<file path="src/rtl/inverter_lane_scheduler_pkg.sv">
// Shared definitions for the inverter lane scheduler: FSM state encoding and
// the lane-index width helper.
package inverter_lane_scheduler_pkg;

    typedef enum logic [2:0] {
        ST_IDLE    = 3'd0,
        ST_WAIT    = 3'd1,
        ST_SELECT  = 3'd2,
        ST_DRIVE   = 3'd3,
        ST_CAPTURE = 3'd4
    } state_t;

    // Width of a lane index; never narrower than one bit.
    function automatic int lane_idx_w(input int n_lanes);
        return (n_lanes > 1) ? $clog2(n_lanes) : 1;
    endfunction

endpackage

</file>
<file path="src/rtl/inverter_lane_scheduler_slot_tick_gen.sv">
// Slot tick generator: free-running 0..TICK_DIV-1 counter while enabled,
// with synchronous clear; tick marks the last count of each slot.
module slot_tick_gen #(
    parameter int TICK_DIV = 100000
) (
    input  logic clk,
    input  logic rst_n,
    input  logic en,
    input  logic clr,
    output logic tick
);
    localparam int CW = (TICK_DIV > 1) ? $clog2(TICK_DIV) : 1;

    logic [CW-1:0] cnt_q;
    logic [CW-1:0] cnt_d;

    // Next count: clear wins, otherwise wrap at TICK_DIV-1 while enabled.
    always_comb begin
        cnt_d = cnt_q;
        if (clr) begin
            cnt_d = '0;
        end else if (en) begin
            cnt_d = (cnt_q == CW'(TICK_DIV - 1)) ? '0 : cnt_q + CW'(1);
        end else begin
            cnt_d = cnt_q;
        end
    end

    // Counter register.
    always_ff @(posedge clk or negedge rst_n) begin
        if (!rst_n) begin
            cnt_q <= '0;
        end else begin
            cnt_q <= cnt_d;
        end
    end

    assign tick = en && (cnt_q == CW'(TICK_DIV - 1));

endmodule

</file>
<file path="src/rtl/inverter_lane_scheduler.sv">
// Time-shares one external inverter across N_LANES switch lanes: round-robin
// over enabled lanes, drive, settle, capture into led, flag non-inverting results.
module inverter_lane_scheduler
    import inverter_lane_scheduler_pkg::*;
#(
    parameter int N_LANES  = 16,
    parameter int TICK_DIV = 100000,
    parameter int SETTLE   = 2
) (
    input  logic                           clk,
    input  logic                           rst_n,
    input  logic [N_LANES-1:0]             sw,
    input  logic [N_LANES-1:0]             lane_en,
    input  logic                           run,
    output logic                           inv_a,
    input  logic                           inv_y,
    output logic [N_LANES-1:0]             led,
    output logic [lane_idx_w(N_LANES)-1:0] cur_lane,
    output logic                           busy,
    output logic                           sweep_done,
    output logic                           err
);
    localparam int LW  = lane_idx_w(N_LANES);
    localparam int DCW = (SETTLE > 1) ? $clog2(SETTLE) : 1;

    state_t             state_q, state_d;
    logic [N_LANES-1:0] sw_meta_q, sw_meta_d;
    logic [N_LANES-1:0] sw_sync_q, sw_sync_d;
    logic [N_LANES-1:0] led_q, led_d;
    logic [LW-1:0]      ptr_q, ptr_d;
    logic [LW-1:0]      cur_lane_q, cur_lane_d;
    logic [DCW-1:0]     drive_cnt_q, drive_cnt_d;
    logic               inv_a_q, inv_a_d;
    logic               busy_q, busy_d;
    logic               sweep_done_q, sweep_done_d;
    logic               err_q, err_d;

    logic [LW-1:0]      cand_s;
    logic [LW-1:0]      sel_lane_s;
    logic               sel_found_s;
    logic [N_LANES-1:0] above_s;
    logic               higher_en_s;
    logic               tick_s;
    logic               tick_en_s;
    logic               tick_clr_s;

    slot_tick_gen #(
        .TICK_DIV (TICK_DIV)
    ) u_tick (
        .clk   (clk),
        .rst_n (rst_n),
        .en    (tick_en_s),
        .clr   (tick_clr_s),
        .tick  (tick_s)
    );

    // Two-stage synchroniser for the asynchronous switch inputs.
    always_comb begin
        sw_meta_d = sw;
        sw_sync_d = sw_meta_q;
    end

    // First enabled lane at or after ptr (wrapping), and whether any lane above cur_lane is enabled.
    always_comb begin
        sel_found_s = 1'b0;
        sel_lane_s  = '0;
        cand_s      = '0;
        for (int k = 0; k < N_LANES; k++) begin
            cand_s = LW'((int'(ptr_q) + k) % N_LANES);
            if (!sel_found_s && lane_en[cand_s]) begin
                sel_found_s = 1'b1;
                sel_lane_s  = cand_s;
            end else begin
                sel_found_s = sel_found_s;
            end
        end
        above_s     = ({N_LANES{1'b1}} << cur_lane_q) << 1'b1;
        higher_en_s = |(lane_en & above_s);
    end

    // FSM next state and all registered output next values.
    always_comb begin
        state_d      = state_q;
        led_d        = led_q;
        ptr_d        = ptr_q;
        cur_lane_d   = cur_lane_q;
        drive_cnt_d  = drive_cnt_q;
        inv_a_d      = inv_a_q;
        err_d        = err_q;
        sweep_done_d = 1'b0;
        tick_clr_s   = 1'b0;
        tick_en_s    = (state_q != ST_IDLE);

        case (state_q)
            ST_IDLE: begin
                inv_a_d = 1'b0;
                if (run && (|lane_en)) begin
                    state_d    = ST_WAIT;
                    err_d      = 1'b0;
                    tick_clr_s = 1'b1;
                end else begin
                    state_d = ST_IDLE;
                end
            end
            ST_WAIT: begin
                if (tick_s) begin
                    state_d = ST_SELECT;
                end else begin
                    state_d = ST_WAIT;
                end
            end
            ST_SELECT: begin
                if (sel_found_s) begin
                    state_d     = ST_DRIVE;
                    cur_lane_d  = sel_lane_s;
                    inv_a_d     = sw_sync_q[sel_lane_s];
                    drive_cnt_d = '0;
                end else begin
                    state_d = ST_IDLE;
                    inv_a_d = 1'b0;
                end
            end
            ST_DRIVE: begin
                if (drive_cnt_q == DCW'(SETTLE - 1)) begin
                    state_d = ST_CAPTURE;
                end else begin
                    drive_cnt_d = drive_cnt_q + DCW'(1);
                end
            end
            ST_CAPTURE: begin
                led_d[cur_lane_q] = inv_y;
                if (inv_y == inv_a_q) begin
                    err_d = 1'b1;
                end else begin
                    err_d = err_q;
                end
                ptr_d        = (cur_lane_q == LW'(N_LANES - 1)) ? '0 : cur_lane_q + LW'(1);
                sweep_done_d = !higher_en_s;
                if (run && (|lane_en)) begin
                    state_d = ST_WAIT;
                end else begin
                    state_d = ST_IDLE;
                    inv_a_d = 1'b0;
                end
            end
            default: begin
                state_d = ST_IDLE;
                inv_a_d = 1'b0;
            end
        endcase

        // Disabled lanes lose their led bit regardless of state, overriding a capture.
        led_d  = led_d & lane_en;
        busy_d = (state_d != ST_IDLE);
    end

    // State and output registers.
    always_ff @(posedge clk or negedge rst_n) begin
        if (!rst_n) begin
            state_q      <= ST_IDLE;
            sw_meta_q    <= '0;
            sw_sync_q    <= '0;
            led_q        <= '0;
            ptr_q        <= '0;
            cur_lane_q   <= '0;
            drive_cnt_q  <= '0;
            inv_a_q      <= 1'b0;
            busy_q       <= 1'b0;
            sweep_done_q <= 1'b0;
            err_q        <= 1'b0;
        end else begin
            state_q      <= state_d;
            sw_meta_q    <= sw_meta_d;
            sw_sync_q    <= sw_sync_d;
            led_q        <= led_d;
            ptr_q        <= ptr_d;
            cur_lane_q   <= cur_lane_d;
            drive_cnt_q  <= drive_cnt_d;
            inv_a_q      <= inv_a_d;
            busy_q       <= busy_d;
            sweep_done_q <= sweep_done_d;
            err_q        <= err_d;
        end
    end

    assign inv_a      = inv_a_q;
    assign led        = led_q;
    assign cur_lane   = cur_lane_q;
    assign busy       = busy_q;
    assign sweep_done = sweep_done_q;
    assign err        = err_q;

endmodule

</file>
<file path="config.mk">
export PLATFORM = ihp-sg13g2
export DESIGN_NAME = inverter_lane_scheduler
export DESIGN_NICKNAME = d
export VERILOG_FILES = /design/src/rtl/inverter_lane_scheduler_pkg.sv /design/src/rtl/inverter_lane_scheduler_slot_tick_gen.sv /design/src/rtl/inverter_lane_scheduler.sv
export SDC_FILE = /design/constraint.sdc
export NUM_CORES = 1
export LEC_CHECK = 0
export BUFFER_PORTS_ARGS = -buffer_cell sg13g2_buf_2
export CORE_MARGIN = 17
export CORE_UTILIZATION = 43
export CTS_CLUSTER_SIZE = 7
export DETAILED_ROUTE_END_ITERATION = 6
export PLACE_DENSITY = 0.7
export SLEW_MARGIN = 10
export SYNTH_ARGS = -nofsm -noshare
export SYNTH_HDL_FRONTEND = slang
export SYNTH_SLANG_ARGS = --single-unit
</file>
<file path="constraint.sdc">
create_clock -name clk -period 2.7 [get_ports clk]
set_clock_uncertainty 0.05 [all_clocks]
set_input_delay 0.135 -clock clk [delete_from_list [all_inputs] [get_ports clk]]
set_output_delay 0.135 -clock clk [all_outputs]
set_load 0.05 [all_outputs]
</file>
==> results.md, run 1 <==
- Max VDD drop: 5412 uV
- Hpwl dp: 18.15 mm
- Final Max Slew Viols: 0
- # diodes: 0
- Startpoint types: register
- Vias/cell: 6.833
- Metal3 WL post-DR: 9.483 mm
- Pre-CTS WS: 0.01841 ns
- Post-synthesis net count: 687
- First-pass GRT wire length: roughly 37 mm
- # setup viols final: 0
- DRC violations left: 0
- Clk slew on worst S/H paths: 0.03 ns
- Sink Count: a little over 80
- Critical path arrival: 2.70 ns
- Max-fanout violation count: 1
- Synth top area share: 37.59%
- Syn_area_per_cell: 16.22 um^2
- First-pass DRT Iterations: 4
- WL Metal4: 1.189 mm
- WL final: 23.43 mm
- Initial antenna violation count: 0
- Skew-Pair Late Insertion Delay: 0.29 ns
- WL/cell: between 20 and 30 um
- Root Buffer: buf_8
- Gr ovfl total: 0
- Yosys top cell by area: dfrbpq_1
- Via Count: 5,446
- Num rows: 40
- Critical path class: register to register
- Sum Neg Setup Slack: 0 ns
- PwrDens: 377.2 nW/um^2
- Worst-margin pin slew: 0.4241 ns
- Post-synthesis sequential area ratio: 37.59%
- Number of DRC markers in iteration 0: about 450
- Die height: 190.7 um
- Fin crit period: approximately 2.6 ns
- CP Max Fanout: 7
- Area contributors post-synth: dfrbpq_1 (38%), mux4_1 (10%), mux2_1 (9.1%)
- Area delta synth->final: 18.46%
- GPL Wtd Cong: slightly above 0.5
- Area of the mapped netlist: around 11,000 um^2
- H-Tree Depth: 4
- Relative max-transition margin: 83.08%
- Crit path max-delay cell type: or4_2
- Max_cap viols: 0
- Clock buffer depth: 2
- Synth Flop Type: dfrbpq_1
- CP peak stage delay: 0.26 ns
- I/O pins: 60
- Die Footprint: 36,360 um^2
- Worst min-delay path class: primary input to register
- CTS tree: built
- Pleak: a little under 0.8 uW
- Share of layout cells above drive strength 1: between 10 and 15%
- Final count of hold timing violations: 0
- Antenna Nets Post-Route: 0
- Initial cell density of the core: ~45%
- GR Util All Layers: 8.644%
- F_max: 388.1 MHz
- Worst path required time: 2.82 ns
- Core area: 23,590 um^2
- Synth warn: 1
- Fin crit share: 95.42%
- Buffers on Ports: 59
- Largest net degree at the start of global routing: 17
- Wire length on Metal2: between 10 and 15 mm
- Failing checks: max-fanout violations
- Syn Inst Count: 651
- FF+latch count, synth: 81
- Vias in the first global route: 5,431
- Post-synth cell types: 35
- Die width: 190.7 um
- Crit-path cells: buf_8, buf_2, mux2_2, mux4_1, mux2_2, or3_2, or4_2, nor4_2, or3_1, nor4_2, buf_8, mux4_1, mux2_1, a22oi_1, o21ai_1
- TritonCTS Buffers: 17
- Final nets: 820
- Status: finished, violations left
- Setup WS post-layout: 0.1235 ns
- # Taps: 0
- CP Capture Type: register
[stage by stage]
step                      util, %  total power [uW]  hold slack (ns)  cells  instance area, um^2
after global routing        53.02              4908         0.001242    797                12500
after CTS                   52.18              4644          0.01824    786                12310
after floorplan                 -              2967           0.1172    651                10560
final                       53.02              4717          0.02771    797                12500
after global placement      47.30              3274           0.1360    734                11160
after detailed placement    47.30              3306           0.1342    734                11160
[cell families (layout without fill, tap and decap cells)]
logic type,after synthesis,count (layout),synth area share [%]
simple gates,254,254,21.57
compound gates,123,123,11.46
mux,84,84,19.78
flops,81,81,37.59
buf+inv,90,236,6.979
xor+xnor,19,19,2.613
[cell usage after synthesis (6+ instances only)]
library cell  number
a21o_1            10
a21oi_1           40
a221oi_1           6
a22oi_1           14
and2_1            29
buf_1             39
buf_2             10
dfrbpq_1          81
inv_1             33
mux2_1            53
mux4_1            28
nand2_1           41
nand2b_1          13
nand3_1           28
nand4_1           13
nor2_1            56
nor2b_1           14
nor3_1            15
nor4_1            12
o21ai_1           53
or2_1             12
xnor2_1           12
xor2_1             7
[sequential cells by signal (all words and copies together) (netlist names)]
name          count
drive_cnt_q       1
cur_lane          4
state_q           3
ptr_q             4
led              16
inv_a             1
busy              1
u_tick.cnt_q     17
sw_sync_q        16
sw_meta_q        16
err               1
sweep_done        1
[area by class of cell]
cell class                 instances  area (um^2)
timing repair buffer             171         1628
fill                            1289        11080
clock inverter                    15        81.65
clock buffer                      17        749.3
sequential                        81         3970
multi-input combinational        480         5897
inverter                          33        179.6
[critical path, delay by kind of cell (launching register included)]
kind                   cells  cell delay [ns]
multiplexers               5             0.91
AND/OR/NAND/NOR            5             0.83
buffers and inverters      3             0.31
flip-flops                 1             0.23
AO/OA/AOI/OAI              2             0.15
[per-layer routing]
layer	GRT usage (%)	part of all wire [%]
Metal5	0	0.038
Metal4	0.1344	5.1
Metal3	12.33	40
Metal2	23.37	54
[what timing repair did]
item                                    CTS  global route
endpoints found under the setup margin    1             2
gates cloned                              0             0
setup buffers                             1            11
pin swaps                                 1             8
resized for setup                         0            27
hold endpoints to repair                 19             0
hold buffers                             19             0
[cells in the final DEF, fill, tap and decap left out, types with 6 or more instances in the layout]
| cell | n |
|---|---|
| dfrbpq_1 | 80 |
| buf_1 | 75 |
| buf_2 | 70 |
| nor2_1 | 56 |
| o21ai_1 | 53 |
| mux2_1 | 49 |
| inv_1 | 48 |
| nand2_1 | 40 |
| a21oi_1 | 40 |
| and2_1 | 28 |
| nand3_1 | 28 |
| mux4_1 | 28 |
| dlygate4sd3_1 | 19 |
| buf_16 | 16 |
| nor2b_1 | 14 |
| a22oi_1 | 14 |
| nor3_1 | 13 |
| nand4_1 | 13 |
| nand2b_1 | 12 |
| xnor2_1 | 12 |
| or2_1 | 12 |
| nor4_1 | 11 |
| a21o_1 | 10 |
| mux2_2 | 7 |
| xor2_1 | 7 |
| a221oi_1 | 6 |
[report_power, final]
part,internal [uW],switching (uW),total [uW]
Sequential,1750,71.7,1830
Combinational,730,860,1590
Clock,902,398,1300
[final timing paths]
path	to	depth (start not counted)	from	slack (ns)
worst min-delay path	led[5]	2	lane_en[5]	0.03
max in group asynchronous	sw_meta_q[14]	4	rst_n	1.87
worst max-delay path	inv_a	15	ptr_q[0]	0.12
worst max register to register	inv_a	15	ptr_q[0]	0.12
min in group asynchronous	sweep_done	2	rst_n	0.18
worst min register to register	sw_sync_q[14]	0	sw_meta_q[14]	0.14
No activity file was read; power rests on OpenSTA's default activity.
==> inputs of run 2 (changes only) <==
==> constraint.sdc (replaced) <==
create_clock -name clk -period 2.65 [get_ports clk]
set_clock_uncertainty 0.05 [all_clocks]
set_input_delay 0.1325 -clock clk [delete_from_list [all_inputs] [get_ports clk]]
set_output_delay 0.1325 -clock clk [all_outputs]
set_load 0.05 [all_outputs]
==> results.md, run 2 (synthesis results as in run 1) <==
- Status: finished, violations left
- Failing checks: max-fanout violations
- Vias/cell: 6.833
- GR Util Metal2: 23.21%
- Die height: 190.7 um
- Worst path required time: 2.78 ns
- Initial antenna violation count: 0
- H-Tree Depth: 4
- Clock buffer depth: 2
- Vias in the first global route: 5,459
- Antenna Nets Post-Route: 0
- Via Count: around 5,400
- Fin crit share: between 90% and 100%
- CTS tree: built
- Hold wc startpoint: lane_en[14]
- Hold path cells: 2
- I/O pins: 60
- Hold_ws: 0.01467 ns
- Max-fanout violation count: 1
- Final count of hold timing violations: 0
- Core Util, Final: a little over half
- Buffers on Ports: 59
- F_max: between 300 and 400 MHz
- Critical path arrival: 2.67 ns
- WL/cell: 29.68 um
- Die width: 190.7 um
- Num rows: 40
- GPL Wtd Cong: 0.5230
- CP Capture Type: register
- Wire length on Metal2: between 10 and 15 mm
- R2R Path End: inv_a
- Worst reg2reg setup slack: around 0.10 ns
- GR Util All Layers: under 10%
- Hpwl dp: 18.52 mm
- Clk slew on worst S/H paths: ~0.030 ns
- CP peak stage delay: 0.22 ns
- Worst-margin pin slew: 0.4248 ns
- Gr ovfl total: 0
- First-pass DRT Iterations: 4
- Most frequent CP cell: mux2_1
- Most common cell after layout, fill and taps aside: buf_1
- Metal3 global-route usage: 12.71%
- RSZ-0062 raised after global routing: false
- Fin crit period: about 2.5 ns
- Relative max-transition margin: ~83%
- Area delta synth->final: 18.48%
- PwrDens: 384.0 nW/um^2
- TritonCTS Buffers: 17
- Max_cap viols: 0
- Most used routing layer: Metal2
- DRC violations left: 0
- Power, Total: 4802 uW
- # setup viols final: 0
- Largest reg by FF count: u_tick.cnt_q
- Initial cell density of the core: 44.75%
- Buffers & Inverters on Critical Path: 3
- WL final: 23.66 mm
- End of the worst hold path: led[14]
- Core area: around 24,000 um^2
- Crit path max-delay family: simple AND/OR/NAND/NOR gates
- Critical path class: register to register
- Metal4 usage: less than 1%
- Largest register FFs: 17
- Startpoint types: register
- Worst r2r src: ptr_q[0]
- Number of DRC markers in iteration 0: a little under 400
- Max VDD drop: 5290 uV
- Pleak: 0.7752 uW
- Share of layout cells above drive strength 1: 13.17%
- CP Max Fanout: 8
- Final nets: 820
- # diodes: 0
- Root Buffer: buf_8
- WL Metal4: 1.073 mm
- Worst min-delay path class: primary input to register
- Crit-path cells: buf_4, nor3_1, nand2b_1, buf_1, mux2_1, mux2_1, nand4_1, a21oi_1, or3_1, nor4_2, buf_8, mux4_1, mux2_1, a22oi_1, o21ai_1
- First-pass GRT wire length: 36.91 mm
- Largest net degree at the start of global routing: 17
- Crit path max-delay cell type: dfrbpq_2
- Cells on worst reg2reg path: 15
- Skew-Pair Late Insertion Delay: just under 0.3 ns
- Metal3 WL post-DR: 9.660 mm
- Die Footprint: 36,360 um^2
- # Taps: 0
- Sink Count: 81
- Sum Neg Setup Slack: 0 ns
- Commonest non-fill, non-tap cells in the layout: buf_1 (79), dfrbpq_1 (78), buf_2 (63)
- Final Max Slew Viols: 0
run 2: changes by cell type in the layout (fill, tap and decap cells not counted), sizes merged:
cell and change:
buf -1, dlygate4sd3 +1
run 2: worst max-delay path by stage:
stage	slack (ns)	startpoint	cells after the start	to
2_1_floorplan	0.15	ptr_q[0]	16	inv_a
3_3_place_gp	0.07	ptr_q[0]	15	inv_a
3_5_place_dp	0.07	ptr_q[0]	13	inv_a
4_1_cts	0.05	ptr_q[0]	13	inv_a
5_1_grt	0.0009	ptr_q[0]	15	inv_a
6_report	0.10	ptr_q[0]	15	inv_a
run 2: per-layer routing:
layer	share of wire (%)	vias up
Metal1	-	2683
Metal2	54	2566
Metal3	41	191
Metal4	4.5	6
Metal5	0.15	-
run 2: area by class of cell:
type	count	area (um^2)
inverters	33	183.3
repair buffers	171	1647
clock inverters	15	81.65
fillers	1304	11080
multi-input cells	480	5871
clock buffers	17	749.3
flip-flops and latches	81	3974
run 2: through the flow:
step | setup slack (ns) | std cells | area (um^2)
6_report | 0.1016 | 797 | 12510
2_1_floorplan | 0.1546 | 651 | 10560
3_3_place_gp | 0.07099 | 737 | 11240
3_5_place_dp | 0.06845 | 737 | 11240
4_1_cts | 0.04599 | 789 | 12400
5_1_grt | 0.0008979 | 797 | 12510
run 2: power breakdown:
part,switching [uW],internal (uW)
Sequential,79.0,1790
Combinational,866,746
Clock,402,919
Total,1350,3450
run 2: worst register-to-register path, delay by kind of cell, from the launching register on:
| family | cells | stage delay, ns |
|---|---|---|
| flip-flops | 1 | 0.22 |
| AO/OA/AOI/OAI | 3 | 0.22 |
| multiplexers | 4 | 0.70 |
| AND/OR/NAND/NOR | 5 | 0.84 |
| buffers and inverters | 3 | 0.42 |
run 2: what timing repair did:
action                     CTS  global route
setup buffers                0             8
gates resized for setup      0            14
hold endpoints to repair    21             0
setup endpoints to repair    0             2
hold buffers                20             0
==> inputs of run 3 (changes only) <==
--- a/config.mk
+++ b/config.mk
@@ -11,6 +11,7 @@
 export CTS_CLUSTER_SIZE = 7
 export DETAILED_ROUTE_END_ITERATION = 6
 export PLACE_DENSITY = 0.7
+export RECOVER_POWER = 25
 export SLEW_MARGIN = 10
 export SYNTH_ARGS = -nofsm -noshare
 export SYNTH_HDL_FRONTEND = slang
==> results.md, run 3 (synthesis results as in run 1) <==
- Internal: 3454 uW
- RSZ-0062 raised after global routing: false
- Wire length on Metal2: 12.82 mm
- Most common cell after layout, fill and taps aside: buf_1
- Final count of hold timing violations: 0
- Area delta synth->final: 18.46%
- Antenna Nets Post-Route: 0
- CP Capture Type: register
- Largest reg by FF count: u_tick.cnt_q
- Power, Total: 4800 uW
- Fin crit share: 96.06%
- Max VDD drop: 5290 uV
- Startpoint types: register
- Worst path required time: ~2.8 ns
- TritonCTS Buffers: 17
- Via Count: 5,440
- Die height: approximately 190 um
- Sum Neg Setup Slack: 0 ns
- CP Max Fanout: 8
- Initial cell density of the core: 44.75%
- Sw Share: approximately 28%
- Num rows: 40
- Buffers on Ports: 59
- First-pass GRT wire length: about 37 mm
- Clock share of power: ~28%
- PwrDens: approximately 380 nW/um^2
- Clk slew on worst S/H paths: 0.03 ns
- Pleak: roughly 0.78 uW
- First-pass DRT Iterations: 4
- Final Max Slew Viols: 0
- Number of DRC markers in iteration 0: 395
- Sequential share of power: 38.9%
- # diodes: 0
- I/O pins: 60
- Largest register FFs: 17
- Max-fanout violation count: 1
- # Taps: 0
- DRC violations left: 0
- WL/cell: 29.65 um
- CTS tree: built
- WL Metal4: 1.111 mm
- Final Cell Area: 12,500 um^2
- Gr ovfl total: 0
- Core area: 23,590 um^2
- Buffers & Inverters on Critical Path: 3
- Max_cap viols: 0
- H-Tree Depth: 4
- Status: finished, violations left
- Placed cell area: 11,240 um^2
- Die Footprint: about 36,000 um^2
- Worst min-delay path class: primary input to register
- Worst-margin pin slew: roughly 0.42 ns
- Hpwl dp: between 15 and 20 mm
- Crit path max-delay cell type: dfrbpq_2
- # setup viols final: 0
- Crit path max-delay family: simple AND/OR/NAND/NOR gates
- Largest net degree at the start of global routing: 17
- P_sw: 1346 uW
- Relative max-transition margin: 83.07%
- Critical path class: register to register
- Root Buffer: buf_8
- Die width: 190.7 um
- F_max: between 300 and 400 MHz
- Final nets: 820
- Commonest non-fill, non-tap cells in the layout: buf_1 (80), dfrbpq_1 (78), buf_2 (62)
- Initial antenna violation count: 0
- Most frequent CP cell: mux2_1
- Share of layout cells above drive strength 1: 13.05%
- Critical path arrival: ~2.7 ns
- Fin crit period: 2.546 ns
- GPL Wtd Cong: ~0.52
- Skew-Pair Late Insertion Delay: between 0.2 and 0.3 ns
- Failing checks: max-fanout violations
- Sink Count: 81
- Crit-path cells: buf_4, nor3_1, nand2b_1, buf_1, mux2_1, mux2_1, nand4_1, a21oi_1, or3_1, nor4_2, buf_8, mux4_1, mux2_1, a22oi_1, o21ai_1
- Metal3 WL post-DR: 9.663 mm
- Combinational share of power: 33.5%
- Hold_ws: 0.01467 ns
- Core Util, Final: 53.02%
- GR Util All Layers: 8.746%
- Clock buffer depth: 2
- CP peak stage delay: ~0.22 ns
- WL final: 23.63 mm
- Vias/cell: 6.826
- Vias in the first global route: ~5,500
==> run 3: cell count changes in the layout (fill, tap and decap cells not counted) <==
cell   previous run  this run
buf_2            63        62
buf_1            79        80
==> run 3: power groups by stage <==
stage | Clock (uW) | Combinational, uW | Sequential, uW
after floorplan | 0 | 1140 | 1880
after global placement | 0 | 1490 | 1880
after detailed placement | 0 | 1510 | 1880
after CTS | 1340 | 1540 | 1870
after global routing | 1390 | 1730 | 1880
final | 1320 | 1610 | 1870
==> run 3: final cells by class <==
cell class                 instances  area [um^2]
fill                            1305        11080
timing repair buffer             171         1646
clock inverter                    15        81.65
multi-input combinational        480         5871
sequential                        81         3974
inverter                          33        183.3
clock buffer                      17        749.3
==> run 3: worst paths after layout <==
kind                       slack (ns)  cells after the start               to    startpoint
max reg2reg                      0.10                     15            inv_a      ptr_q[0]
min in group asynchronous        0.40                      2  u_tick.cnt_q[0]         rst_n
max                              0.10                     15            inv_a      ptr_q[0]
max in group asynchronous        1.38                      5    sw_meta_q[11]         rst_n
min reg2reg                      0.14                      0     sw_sync_q[9]  sw_meta_q[9]
min                              0.01                      2          led[14]   lane_en[14]
==> run 3: routing by layer <==
layer   share of wire, %  global-route usage (%)  vias up
Metal4               4.7                  0.2689        6
Metal2                54                   23.21     2555
Metal5              0.15                       0        -
Metal3                41                   12.71      195
Metal1                 -                       -     2684
==> run 3: stage by stage <==
stage               cells  setup slack [ns]
floorplan             651            0.1546
global placement      737           0.07099
detailed placement    737           0.06845
CTS                   789           0.04599
global route          797         0.0008979
finish                797            0.1043
==> run 3: repair_timing <==
item,in CTS,in global routing
setup endpoints to repair,0,2
hold buffers,20,0
setup buffers,0,8
hold endpoints to repair,21,0
resized for setup,0,14
